**src/rtl/control_sequencer.sv**
```systemverilog
// Hardwired Moore control unit: fetch, decode and execute micro-steps for
// load/store and immediate-ALU instructions, producing one-hot datapath strobes.
module control_sequencer #(
  parameter int OPW = 5
) (
  input  logic        clock,
  input  logic        clear,
  input  logic [31:0] IR,
  output logic        PCout,
  output logic        PCin,
  output logic        IncPC,
  output logic        MARin,
  output logic        MDRin,
  output logic        MDRout,
  output logic        MD_read,
  output logic        Read,
  output logic        Write,
  output logic        IRin,
  output logic        Yin,
  output logic        Zlowin,
  output logic        Zlowout,
  output logic        Gra,
  output logic        Grb,
  output logic        Rin,
  output logic        Rout,
  output logic        BAout,
  output logic        Csignout,
  output logic        ADD,
  output logic        AND,
  output logic        OR,
  output logic        Run,
  output logic [4:0]  state
);

  typedef enum logic [4:0] {
    S_IDLE   = 5'd0,
    S_T0     = 5'd1,
    S_T1     = 5'd2,
    S_T2     = 5'd3,
    S_T3     = 5'd4,
    S_T4     = 5'd5,
    S_T5     = 5'd6,
    S_T6     = 5'd7,
    S_T7     = 5'd8,
    S_T8     = 5'd9,
    S_HALTED = 5'd31
  } state_t;

  localparam logic [OPW-1:0] OP_LD   = OPW'(5'b00000);
  localparam logic [OPW-1:0] OP_LDI  = OPW'(5'b00001);
  localparam logic [OPW-1:0] OP_ST   = OPW'(5'b00010);
  localparam logic [OPW-1:0] OP_ADDI = OPW'(5'b01100);
  localparam logic [OPW-1:0] OP_ANDI = OPW'(5'b01101);
  localparam logic [OPW-1:0] OP_ORI  = OPW'(5'b01110);
  localparam logic [OPW-1:0] OP_HALT = OPW'(5'b11011);

  state_t         cur, nxt;
  logic [OPW-1:0] opcode;
  logic [OPW-1:0] ir_op;
  logic           ir_exec;
  logic           mem_op;
  logic           unused_ir_bits;

  assign ir_op          = IR[31 -: OPW];
  assign unused_ir_bits = ^IR[31-OPW:0];
  assign state          = cur;

  // Only these opcodes leave decode for T4; nop and illegal codes refetch.
  assign ir_exec = (ir_op == OP_LD)   || (ir_op == OP_LDI)  || (ir_op == OP_ST) ||
                   (ir_op == OP_ADDI) || (ir_op == OP_ANDI) || (ir_op == OP_ORI);
  assign mem_op  = (opcode == OP_LD) || (opcode == OP_LDI) || (opcode == OP_ST);

  always_ff @(posedge clock or posedge clear) begin
    if (clear) begin
      cur    <= S_IDLE;
      opcode <= '0;
    end else begin
      cur <= nxt;
      if (cur == S_T3) opcode <= ir_op;
    end
  end

  always_comb begin
    nxt      = cur;
    PCout    = 1'b0;
    PCin     = 1'b0;
    IncPC    = 1'b0;
    MARin    = 1'b0;
    MDRin    = 1'b0;
    MDRout   = 1'b0;
    MD_read  = 1'b0;
    Read     = 1'b0;
    Write    = 1'b0;
    IRin     = 1'b0;
    Yin      = 1'b0;
    Zlowin   = 1'b0;
    Zlowout  = 1'b0;
    Gra      = 1'b0;
    Grb      = 1'b0;
    Rin      = 1'b0;
    Rout     = 1'b0;
    BAout    = 1'b0;
    Csignout = 1'b0;
    ADD      = 1'b0;
    AND      = 1'b0;
    OR       = 1'b0;
    Run      = 1'b1;
    case (cur)
      S_IDLE: begin
        Run = 1'b0;
        nxt = S_T0;
      end
      S_T0: begin
        PCout = 1'b1; MARin = 1'b1; IncPC = 1'b1; Zlowin = 1'b1;
        nxt = S_T1;
      end
      S_T1: begin
        Zlowout = 1'b1; PCin = 1'b1; Read = 1'b1; MD_read = 1'b1; MDRin = 1'b1;
        nxt = S_T2;
      end
      S_T2: begin
        MDRout = 1'b1; IRin = 1'b1;
        nxt = S_T3;
      end
      S_T3: begin
        if (ir_op == OP_HALT) nxt = S_HALTED;
        else if (ir_exec)     nxt = S_T4;
        else                  nxt = S_T0;
      end
      S_T4: begin
        Grb = 1'b1; Yin = 1'b1;
        if (mem_op) BAout = 1'b1;
        else        Rout  = 1'b1;
        nxt = S_T5;
      end
      S_T5: begin
        Csignout = 1'b1; Zlowin = 1'b1;
        if (opcode == OP_ANDI)     AND = 1'b1;
        else if (opcode == OP_ORI) OR  = 1'b1;
        else                       ADD = 1'b1;
        nxt = S_T6;
      end
      S_T6: begin
        Zlowout = 1'b1;
        if (opcode == OP_LD || opcode == OP_ST) begin
          MARin = 1'b1;
          nxt   = S_T7;
        end else begin
          Gra = 1'b1; Rin = 1'b1;
          nxt = S_T0;
        end
      end
      S_T7: begin
        MDRin = 1'b1;
        // Store takes MDR from the bus; load takes it from memory.
        if (opcode == OP_ST) begin
          Gra = 1'b1; Rout = 1'b1;
        end else begin
          Read = 1'b1; MD_read = 1'b1;
        end
        nxt = S_T8;
      end
      S_T8: begin
        if (opcode == OP_ST) Write = 1'b1;
        else begin
          MDRout = 1'b1; Gra = 1'b1; Rin = 1'b1;
        end
        nxt = S_T0;
      end
      S_HALTED: begin
        Run = 1'b0;
        nxt = S_HALTED;
      end
      default: begin
        Run = 1'b0;
        nxt = S_IDLE;
      end
    endcase
  end

endmodule

```
**config.mk**
```make
export PLATFORM = ihp-sg13g2
export DESIGN_NAME = control_sequencer
export DESIGN_NICKNAME = d
export VERILOG_FILES = /design/src/rtl/control_sequencer.sv
export SDC_FILE = /design/constraint.sdc
export NUM_CORES = 1
export LEC_CHECK = 0
export ABC_AREA = 1
export BUFFER_PORTS_ARGS = -buffer_cell sg13g2_buf_2
export CAP_MARGIN = 25
export CORE_MARGIN = 20
export CORE_UTILIZATION = 30
export DETAILED_ROUTE_END_ITERATION = 16
export GPL_TIMING_DRIVEN = 1
export REMOVE_ABC_BUFFERS = 1
export SYNTH_ARGS = -nofsm -noshare
export SYNTH_HDL_FRONTEND = slang
export SYNTH_SLANG_ARGS = --single-unit
```
**constraint.sdc**
```tcl
create_clock -name clock -period 1 [get_ports clock]
set_input_delay 0.1 -clock clock [delete_from_list [all_inputs] [get_ports clock]]
set_output_delay 0.1 -clock clock [all_outputs]
set_load 0.02 [all_outputs]
```
# Word level (Yosys, flattened, before mapping)
# Index checks and enable logic that the tools add are counted.
dict set report classes {
  add_sub_neg 0
  n_mul 0
  div 0
  order_cmp 0
  n_eq_ne 20
  n_shift 0
  n_mux 35
  bitwise 0
  n_reduce_logical 16
}
# operator count
set op_table {}
lappend op_table {{$pmux 5 s10} 1}
lappend op_table {{$eq 5x4->1 const B} 7}
lappend op_table {{$mux 1} 25}
lappend op_table {{$eq 5x2->1 const B} 4}
lappend op_table {{$eq 5x3->1 const B} 4}
lappend op_table {{$eq 5x1->1 const B} 3}
lappend op_table {{$logic_not 5->1} 3}
lappend op_table {{$eq 5x5->1 const B} 2}
lappend op_table {{$pmux 1 s2} 5}
lappend op_table {{$reduce_or 9->1} 1}
lappend op_table {{$logic_or 1x1->1} 8}
lappend op_table {{$reduce_or 2->1} 4}
lappend op_table {{$mux 5} 1}
lappend op_table {{$mux 4} 1}
lappend op_table {{$mux 3} 1}
lappend op_table {{$pmux 1 s3} 1}
dict set report totals {
  reg_bits 10
  latch_bits 0
  ramBits 0
  rom_bits 0
  in_bits 34
  output_inout_bits 28
  word_cells 73
  n_memories 0
}

# Depth between registers and ports, before layout
# Gate-level depths: netlist of run 1.
dict set report logic_depth {
  depth_word 9
  ltp_mapped 7
  depth_no_buf 7
}

# Least setup slack after synthesis of run 1
# OpenSTA, ideal clock, no wires.
dict set report synth_timing {
  path_kind {register -> output}
  from {reg cur[1], in the netlist state[1]}
  to {out Read}
  arrival_ps 1000
  t_required_ps 900
  slack_ps -100
  stages_incl_launch_ff 7
  n_path_buf 1
  path_cell_list {dfrbpq_1 -> inv_1 -> nor2_1 -> nor2b_2 -> nor2_1 -> a21oi_1 -> buf_1}
}
dict set report synth_via {
  elab_chain_len 2
  elab_cells_between_ends 3
  classes_between {2 x eq/ne; 1 x mux}
}
# item line_no
set synth_lines {}
lappend synth_lines {{from (decl)} 57} ;# state_t cur, nxt;
lappend synth_lines {{from (signal assigned)} 78} ;# cur <= nxt;
lappend synth_lines {{$eq 5x4->1 / $eq 5x2->1 (equally long branches)} -}
lappend synth_lines {{$pmux 1 s2 *} -}
lappend synth_lines {{to (decl)} 16} ;# output logic Read,
# Every way passes the cells marked *; elsewhere a longest branch is shown, timed or not.

# Final worst setup path of run 1
dict set report layout_timing {
  from {reg cur[2], in the netlist state[2]}
  to {out Rout}
}
dict set report layout_via {
  elab_chain_len 2
  elab_cells_between_ends 3
  classes_between {2 x eq/ne; 1 x mux}
}
# item line_no
set layout_lines {}
lappend layout_lines {{$eq 5x4->1 / $eq 5x3->1 (equally long branches)} 108} ;# case (cur)
lappend layout_lines {{$pmux 1 s2 *} 108}
lappend layout_lines {{to (decl)} 25} ;# output logic Rout,
# Marks and branches as above.

==> flow_summary.ini, run 1 <==
[setup_path]
reg2reg_depth = 8
crit-reg2reg-launch = state[2]
path_cells = inv_2 > nor2_2 > nand3_1 > buf_4 > inv_2 > nand3_1 > nand2_1 > buf_2
crit_required_ns = 0.90
critPathMaxStageDelay_ns = 0.23
cp-start-kind = flop
worstReg2RegEnd = state[2]
cpMaxStageDelayCell = dfrbpq_2
r2r_slack_ns = 0.02
critPathArrivalTime_ns = 1.00
path_class = reg2out
critPathMaxFanout = 5
crit_buf_inv = 4
crit_path_end_kind = output port
cp_top_family = buffers and inverters

[floorplan]
tap_cells = 0
io_pins = 62
rows = 17
die_y_um = 107
chipWidth_um = 107
initial_utilization_pct = 31.7
die_area_um2 = 11500
core_um2 = 4290

[timing]
max_freq_ghz = 0.906
worst_slack_ns = -0.104
final_max_slew_viol_count = 0
drv_fanout = 0
setup_viol = 18
finalSetupTns_ns = -0.701
skew_ns = 0.000316
hold_viol = 0
tightestPinTransition_ns = 0.207
min_period_ns = 1.10
rsz0062_at_grt = yes
fin_crit_sh_pct = 110
slew_headroom_pct = 91.7

[finish]
nFillCells = 258
num_antenna_cells = 0
drive_gt1_share_pct = 47.9
area_delta_synth_final_pct = 70.6
fin_nets = 230
fin_util_pct = 54.0

[place]
io_buffers = 34
hpwl_mm = 2.90
pre_cts_slack_ns = 0.0175
gp_congestion = 0.514

[clock_network]
cts.htree.levels = 1
numCtsBuffers = 3
cts_tree = built
cts_root_buf = buf_2
clk_pin_slew_ns = 0.05
cts_buffer_depth = 2
insertion_delay_ns = 0.15
numClockSinks = 10
holdBufCountCts = 0

[hold_path]
holdPathStages = 3
whs_endpoint = opcode[1]
min_path_type = in2reg
hp-start = IR[28]

[global_route]
grt_max_degree = 9
grt_pass1_vias = 956
track_usage_pct = 4.72
grt_overflow_total = 0
grt_pass1_wl_mm = 5.94
antenna_found_initial = 0

[route]
drtAntennaViolNets = 0
dr.pass1.iters = 4
wl_per_cell_um = 21.8
wl_mm = 4.22
num_vias = 1024
dr.first_iter.drc_count = 58
viasPerCell = 5.28
drc_errors = 0

[pwr]
p_leak_uw = 0.141
irDropWorstVdd_v = 0.0114
p_per_area_nw_per_um2 = 1250

[yosys]
yosysSeqAreaShare_pct = 36.1
ys_types = 21
synthTopCellsByArea = dfrbpq_1 (36%), nand2_1 (15%), nand3_1 (7.4%), inv_1 (6.4%), nor2_1 (5.9%)
synth_top_flop_cell = dfrbpq_1
synth-seq-cells = 10
syn_inst = 116
synth_area_um2 = 1360
netlist.area_leader.share_pct = 36.1
avgSynthCellArea_um2 = 11.7
synth_top_area_cell = dfrbpq_1
yosys_warnings = 1

[run_status]
violations = negative setup slack
outcome = finished, violations left

[run]
cap_violations = 0
## through the flow
stage                     area [um2]  hold WS [ns]  total power [uW]  cells
after floorplan                 1340         0.199              1610    113
after global placement          1680         0.273              2060    152
after detailed placement        1680         0.283              2090    152
after CTS                       1970         0.117              2430    175
after global routing            2320         0.128              3090    194
final                           2320         0.121              2900    194
## cell usage after synthesis (3+ instances only)
cell / n
nor2b_1: 4
inv_2: 3
nor3_1: 7
inv_1: 16
o21ai_1: 6
nand3_1: 11
nor2_1: 11
dfrbpq_1: 10
buf_1: 3
nand2_1: 28
nor2_2: 3
## cells in the final DEF (no fill, tap or decap), drive strengths merged
cell type,n
buf,81
nand2,30
inv,19
dfrbpq,10
nor2b,5
nand2b,3
a21oi,3
xor2,1
nor2,14
and2,2
mux2,1
o21ai,6
nor3,8
nand3,11
## kinds of logic (layout without fill, tap and decap cells)
kind of cell | count (synthesis) | in the layout | synth area share, %
and+or+nand+nor | 73 | 73 | 45.5
buffers and inverters | 22 | 100 | 9.63
DFF | 10 | 10 | 36.1
AOI/OAI and AO/OA | 9 | 9 | 6.42
xor gates and xnor gates | 1 | 1 | 1.07
muxes | 1 | 1 | 1.34
## flip-flops by register name (all words and copies together) (netlist names)
name	cells
state	5
opcode	5
## power breakdown
part	switching, uW	internal [uW]	total (uW)
clock network	73.5	59.5	133
registers	110	791	901
logic	972	898	1870
## per-layer routing
layer   vias to the layer above  track usage, %  wire, um
Metal5                        -               0         0
Metal4                        0               0       181
Metal3                       32            7.41      1770
Metal2                      467            12.1      2270
Metal1                      525               -         -
## final cells by class
class / count / area [um2] / area share (%)
Timing Repair Buffer: 78 / 824 / 35.6
Clock buffer: 3 / 27.2 / 1.18
Multi-Input combinational cell: 84 / 842 / 36.4
Inverter: 19 / 118 / 5.09
Sequential cell: 10 / 504 / 21.8
## worst reg2reg max path: cells and delay by family, from the launching register on
family	cells	stage delay [ns]
buf+inv	3	0.29
flops	1	0.22
simple gates	5	0.35
## worst max-delay path by stage
stage | start | endpoint | depth (start not counted)
CTS | opcode[4] | Gra | 6
global placement | state[2] | Rout | 7
detailed placement | state[2] | state[1] | 7
global route | state[4] | Rout | 7
finish | state[2] | Rout | 8
floorplan | state[1] | MD_read | 5
## repair_timing
item	CTS	global route
gates resized for setup	22	30
gates cloned	0	0
endpoints found under the setup margin	21	29
setup buffers	20	19
pin swaps	11	15
Power figures use the tool's default switching activity.
==> inputs of run 2 (changes only) <==
- ABC_AREA: 1 -> default
- clock period: 1 -> 0.9 ns (I/O delays scaled with it)
==> flow_summary.ini, run 2 <==
[run_status]
outcome = finished, violations left
violations = negative setup slack

[pwr]
p_leak_uw = 0.143
p_per_area_nw_per_um2 = 1300
irDropWorstVdd_v = 0.00863

[yosys]
synthTopCellsByArea = dfrbpq_1 (34%), nand2_1 (6.6%), nand2b_1 (5.7%), nor3_1 (5.7%), mux2_1 (5.1%)
yosys_warnings = 1
ys_types = 29
synth_top_flop_cell = dfrbpq_1
synth_top_area_cell = dfrbpq_1
synth_area_um2 = 1440
synth_common_cells = nand2_1 (13), dfrbpq_1 (10), nand2b_1 (9), nor3_1 (9)
yosysSeqAreaShare_pct = 34.1
syn_inst = 105
avgSynthCellArea_um2 = 13.7
synth-seq-cells = 10
netlist.area_leader.share_pct = 34.1
synth.most_common_cell = nand2_1

[global_route]
track_usage_pct = 4.75
grt.busiest_layer = Metal2
grt_pass1_wl_mm = 6.42
grtUsagemetal4_pct = 0
grtUsagemetal2_pct = 12.2
antenna_found_initial = 0
grt_pass1_vias = 994
grt_use_metal3_pct = 7.44
grt_overflow_total = 0
grt_max_degree = 8

[floorplan]
initial_utilization_pct = 32.5
tap_cells = 0
core_um2 = 4410
rows = 17
die_area_um2 = 11900
chipWidth_um = 109
die_y_um = 109
io_pins = 62

[timing]
max_freq_ghz = 0.917
fin_crit_sh_pct = 121
worst_slack_ns = -0.191
hold_viol = 0
final_max_slew_viol_count = 0
hold_slack_ns = 0.134
tightestPinTransition_ns = 0.187
skew_ns = 0.00130
setup_viol = 28
min_period_ns = 1.09
rsz0062_at_grt = yes
drv_fanout = 0
slew_headroom_pct = 92.5

[route]
drc_errors = 0
wl_metal2_mm = 2.42
viasPerCell = 5.22
wl_metal4_um = 77
wl_mm = 4.29
metal3_length_mm = 1.79
num_vias = 977
dr.pass1.iters = 4
dr.first_iter.drc_count = 38
drtAntennaViolNets = 0
wl_per_cell_um = 22.9

[setup_path]
crit_required_ns = 0.81
cp-start-kind = flop
crit_path_end_kind = output port
path_class = reg2out
cpMaxStageDelayCell = dfrbpq_2
critPathMaxStageDelay_ns = 0.22
critPathArrivalTime_ns = 1.00
crit_buf_inv = 1
critPathMaxFanout = 6
path_cells = nor3_2 > nand3b_1 > o21ai_1 > buf_2
cp_top_family = simple AND/OR/NAND/NOR gates

[finish]
drive_gt1_share_pct = 50.8
mostFrequentLayoutCell = buf_2
num_antenna_cells = 0
area_delta_synth_final_pct = 71.7
postLayoutCellArea_um2 = 2460
fin_nets = 223
final_cell_mix = buf_2 (39), buf_1 (32), buf_8 (16)
nFillCells = 252
fin_cells = 187

[place]
io_buffers = 34
place_inst = 162
place_area_um2 = 1890
gp_congestion = 0.613
hpwl_mm = 3.13

[clock_network]
numCtsBuffers = 3
cts.htree.levels = 1
cts_buffer_depth = 2
clk_pin_slew_ns = 0.05
holdBufCountCts = 0
cts_root_buf = buf_2
insertion_delay_ns = 0.16
cts_tree = built
numClockSinks = 10

[run]
cap_violations = 0

[hold_path]
min_path_type = in2reg
[run 2: repair_timing]
action | in CTS | in global routing
setup buffers | 20 | 13
setup endpoints to repair | 25 | 33
resized for setup | 42 | 21
pin swaps | 19 | 14
[run 2: worst paths after layout]
check | from | endpoint | slack, ns | cells after the start
worst max-delay path | state[1] | Read | -0.19 | 4
worst min-delay path | IR[28] | opcode[1] | 0.13 | 2
worst max register to register | state[3] | state[2] | -0.03 | 7
worst min register to register | opcode[3] | opcode[3] | 0.34 | 1
max in group asynchronous | clear | opcode[2] | 0.53 | 3
min in group asynchronous | clear | state[0] | 0.19 | 2
[run 2: per-stage QoR]
stage	worst slack [ns]	total power [uW]	util, %	setup TNS, ns
after detailed placement	-0.0644	2490	42.7	-0.145
after global routing	-0.284	3440	55.9	-5.35
final	-0.191	3210	55.9	-3.44
after floorplan	-0.360	1810	-	-1.87
after CTS	-0.146	3040	52.2	-2.68
after global placement	-0.0147	2450	42.7	-0.0355
[run 2: logic make-up (layout without fill, tap and decap cells)]
| group | Yosys count | in the layout | share of synthesized area [%] |
|---|---|---|---|
| mux | 4 | 4 | 5.06 |
| simple gates | 65 | 65 | 42.9 |
| compound gates | 11 | 11 | 7.21 |
| flops | 10 | 10 | 34.1 |
| xor+xnor | 1 | 1 | 1.01 |
| buf+inv | 14 | 96 | 9.73 |
[run 2: layout make-up]
type	count	area (um2)	share of cell area, %
multi-input combinational	81	927	37.6
inverter	7	41.7	1.69
sequential	10	503	20.4
clock buffer	3	27.2	1.10
timing repair buffer	86	965	39.2
[run 2: layer usage]
| metal | share of wire, % | vias up |
|---|---|---|
| Metal5 | 0 | - |
| Metal4 | 1.8 | 0 |
| Metal3 | 42 | 16 |
| Metal2 | 56 | 432 |
| Metal1 | - | 529 |
[run 2: where the power goes]
group	internal, uW	switching [uW]
logic	1050	1010
clock network	66.1	84.7
registers	875	126
total	1990	1220
[run 2: worst reg2reg max path, stage by stage (launching register included)]
cell,delay (ns)
dfrbpq_2,0.22
buf_8,0.09
buf_8,0.07
buf_8,0.06
and4_2,0.17
a21o_1,0.09
a21oi_2,0.06
a21oi_2,0.06
==> inputs of run 3 (changes only) <==
- CORE_UTILIZATION: 30 -> 35
- PLACE_DENSITY: default -> 0.7
==> flow_summary.ini, run 3 (synthesis results as in run 2) <==
[run_status]
outcome = finished, violations left
violations = negative setup slack

[pwr]
netSwitchingPower_uw = 1150
p_seq_share_pct = 31.6
internal_power_uw = 1980
irDropWorstVdd_v = 0.0106
clkPwrFrac_pct = 4.7
power_uw = 3120
p_comb_share_pct = 63.7
netSwitchingFraction_pct = 36.7
p_per_area_nw_per_um2 = 1340
p_leak_uw = 0.118

[place]
pre_cts_slack_ns = -0.0254
io_buffers = 34
gp_congestion = 0.548
hpwl_mm = 2.92

[timing]
finalSetupTns_ns = -2.21
slew_headroom_pct = 92.0
skew_ns = 0.000259
min_period_ns = 1.03
final_max_slew_viol_count = 0
drv_fanout = 0
tightestPinTransition_ns = 0.201
rsz0062_at_grt = yes
worst_slack_ns = -0.126
max_freq_ghz = 0.975
fin_crit_sh_pct = 114
hold_viol = 0
setup_viol = 24

[finish]
nFillCells = 196
area_delta_synth_final_pct = 62.3
final_cell_mix = buf_1 (36), buf_2 (35), nand2_1 (12), buf_8 (12)
fin_nets = 219
mostFrequentLayoutCell = buf_1
multi_input_area_um2 = 891
regArea_um2 = 503
drive_gt1_share_pct = 42.6
num_antenna_cells = 0
fin_util_pct = 60.3

[route]
drc_errors = 0
dr.first_iter.drc_count = 63
wl_metal4_um = 111
wl_per_cell_um = 20.9
dr.pass1.iters = 4
num_vias = 982
drtAntennaViolNets = 0
metal3_length_mm = 1.58
viasPerCell = 5.37
wl_mm = 3.82
wl_metal2_mm = 2.13

[clock_network]
numClockSinks = 10
holdBufCountCts = 0
clk_pin_slew_ns = 0.05
insertion_delay_ns = 0.15
cts.htree.levels = 1
numCtsBuffers = 3
cts_buffer_depth = 2
cts_tree = built
cts_root_buf = buf_2

[floorplan]
rows = 16
core_um2 = 3860
initial_utilization_pct = 37.2
die_y_um = 104
chipWidth_um = 104
die_area_um2 = 10800
tap_cells = 0
io_pins = 62

[global_route]
track_usage_pct = 4.69
grt_pass1_vias = 893
grt_overflow_total = 0
grt_pass1_wl_mm = 5.75
grt_max_degree = 9
antenna_found_initial = 0

[setup_path]
cp-start-kind = flop
path_cells = buf_8 > nor2b_2 > nand3_1 > buf_4 > buf_8 > nor2_2 > buf_8
cp_num_cells = 7
cp_top_family = buffers and inverters
critPathArrivalTime_ns = 0.94
crit_top_cell = buf_8
crit_buf_inv = 4
crit_path_end_kind = output port
reg2reg_depth = 7
path_class = reg2out
cpMaxStageDelayCell = dfrbpq_2
critPathMaxStageDelay_ns = 0.21
critPathMaxFanout = 4
crit_required_ns = 0.81

[hold_path]
min_path_type = in2reg
holdPathStages = 2

[run]
cap_violations = 0
[run 3: power groups by stage]
stage / logic, uW / registers, uW / clock network [uW]
2_1_floorplan: 779 / 1040 / 0
3_3_place_gp: 1500 / 968 / 0
3_5_place_dp: 1520 / 972 / 0
4_1_cts: 1830 / 982 / 152
5_1_grt: 2150 / 1000 / 163
6_report: 1990 / 986 / 147
[run 3: per-stage QoR]
stage | instance area (um2) | hold slack (ns) | instances
2_1_floorplan | 1330 | 0.201 | 98
3_3_place_gp | 1890 | 0.299 | 164
3_5_place_dp | 1890 | 0.301 | 164
4_1_cts | 2150 | 0.134 | 176
5_1_grt | 2330 | 0.136 | 183
6_report | 2330 | 0.139 | 183
[run 3: area by class of cell]
| cell class | count | area share (%) |
|---|---|---|
| multi-input combinational | 81 | 38.2 |
| timing repair buffer | 82 | 37.1 |
| sequential | 10 | 21.6 |
| inverter | 7 | 1.95 |
| clock buffer | 3 | 1.17 |
[run 3: path summary, 6_finish.rpt]
check	start	to	slack, ns
min	IR[28]	opcode[1]	0.14
max reg2reg	state[0]	state[2]	-0.08
min reg2reg	opcode[0]	opcode[0]	0.34
max	state[3]	ADD	-0.13
max in group asynchronous	clear	state[1]	0.46
min in group asynchronous	clear	state[2]	0.30
[run 3: worst reg2reg max path, delay by kind of cell (launching register included)]
| family | cells | stage delay, ns |
|---|---|---|
| compound gates | 2 | 0.11 |
| flops | 1 | 0.23 |
| simple gates | 2 | 0.22 |
| buf+inv | 3 | 0.30 |
[run 3: routing by layer]
metal,vias up,GRT usage [%],share of wire [%]
Metal3,18,6.56,41
Metal4,0,0,2.9
Metal2,445,13.1,56
Metal5,-,0,0
Metal1,519,-,-
[run 3: what timing repair did]
action | CTS | global route
setup buffers | 9 | 12
pin swaps | 13 | 8
endpoints found under the setup margin | 24 | 33
resized for setup | 23 | 20
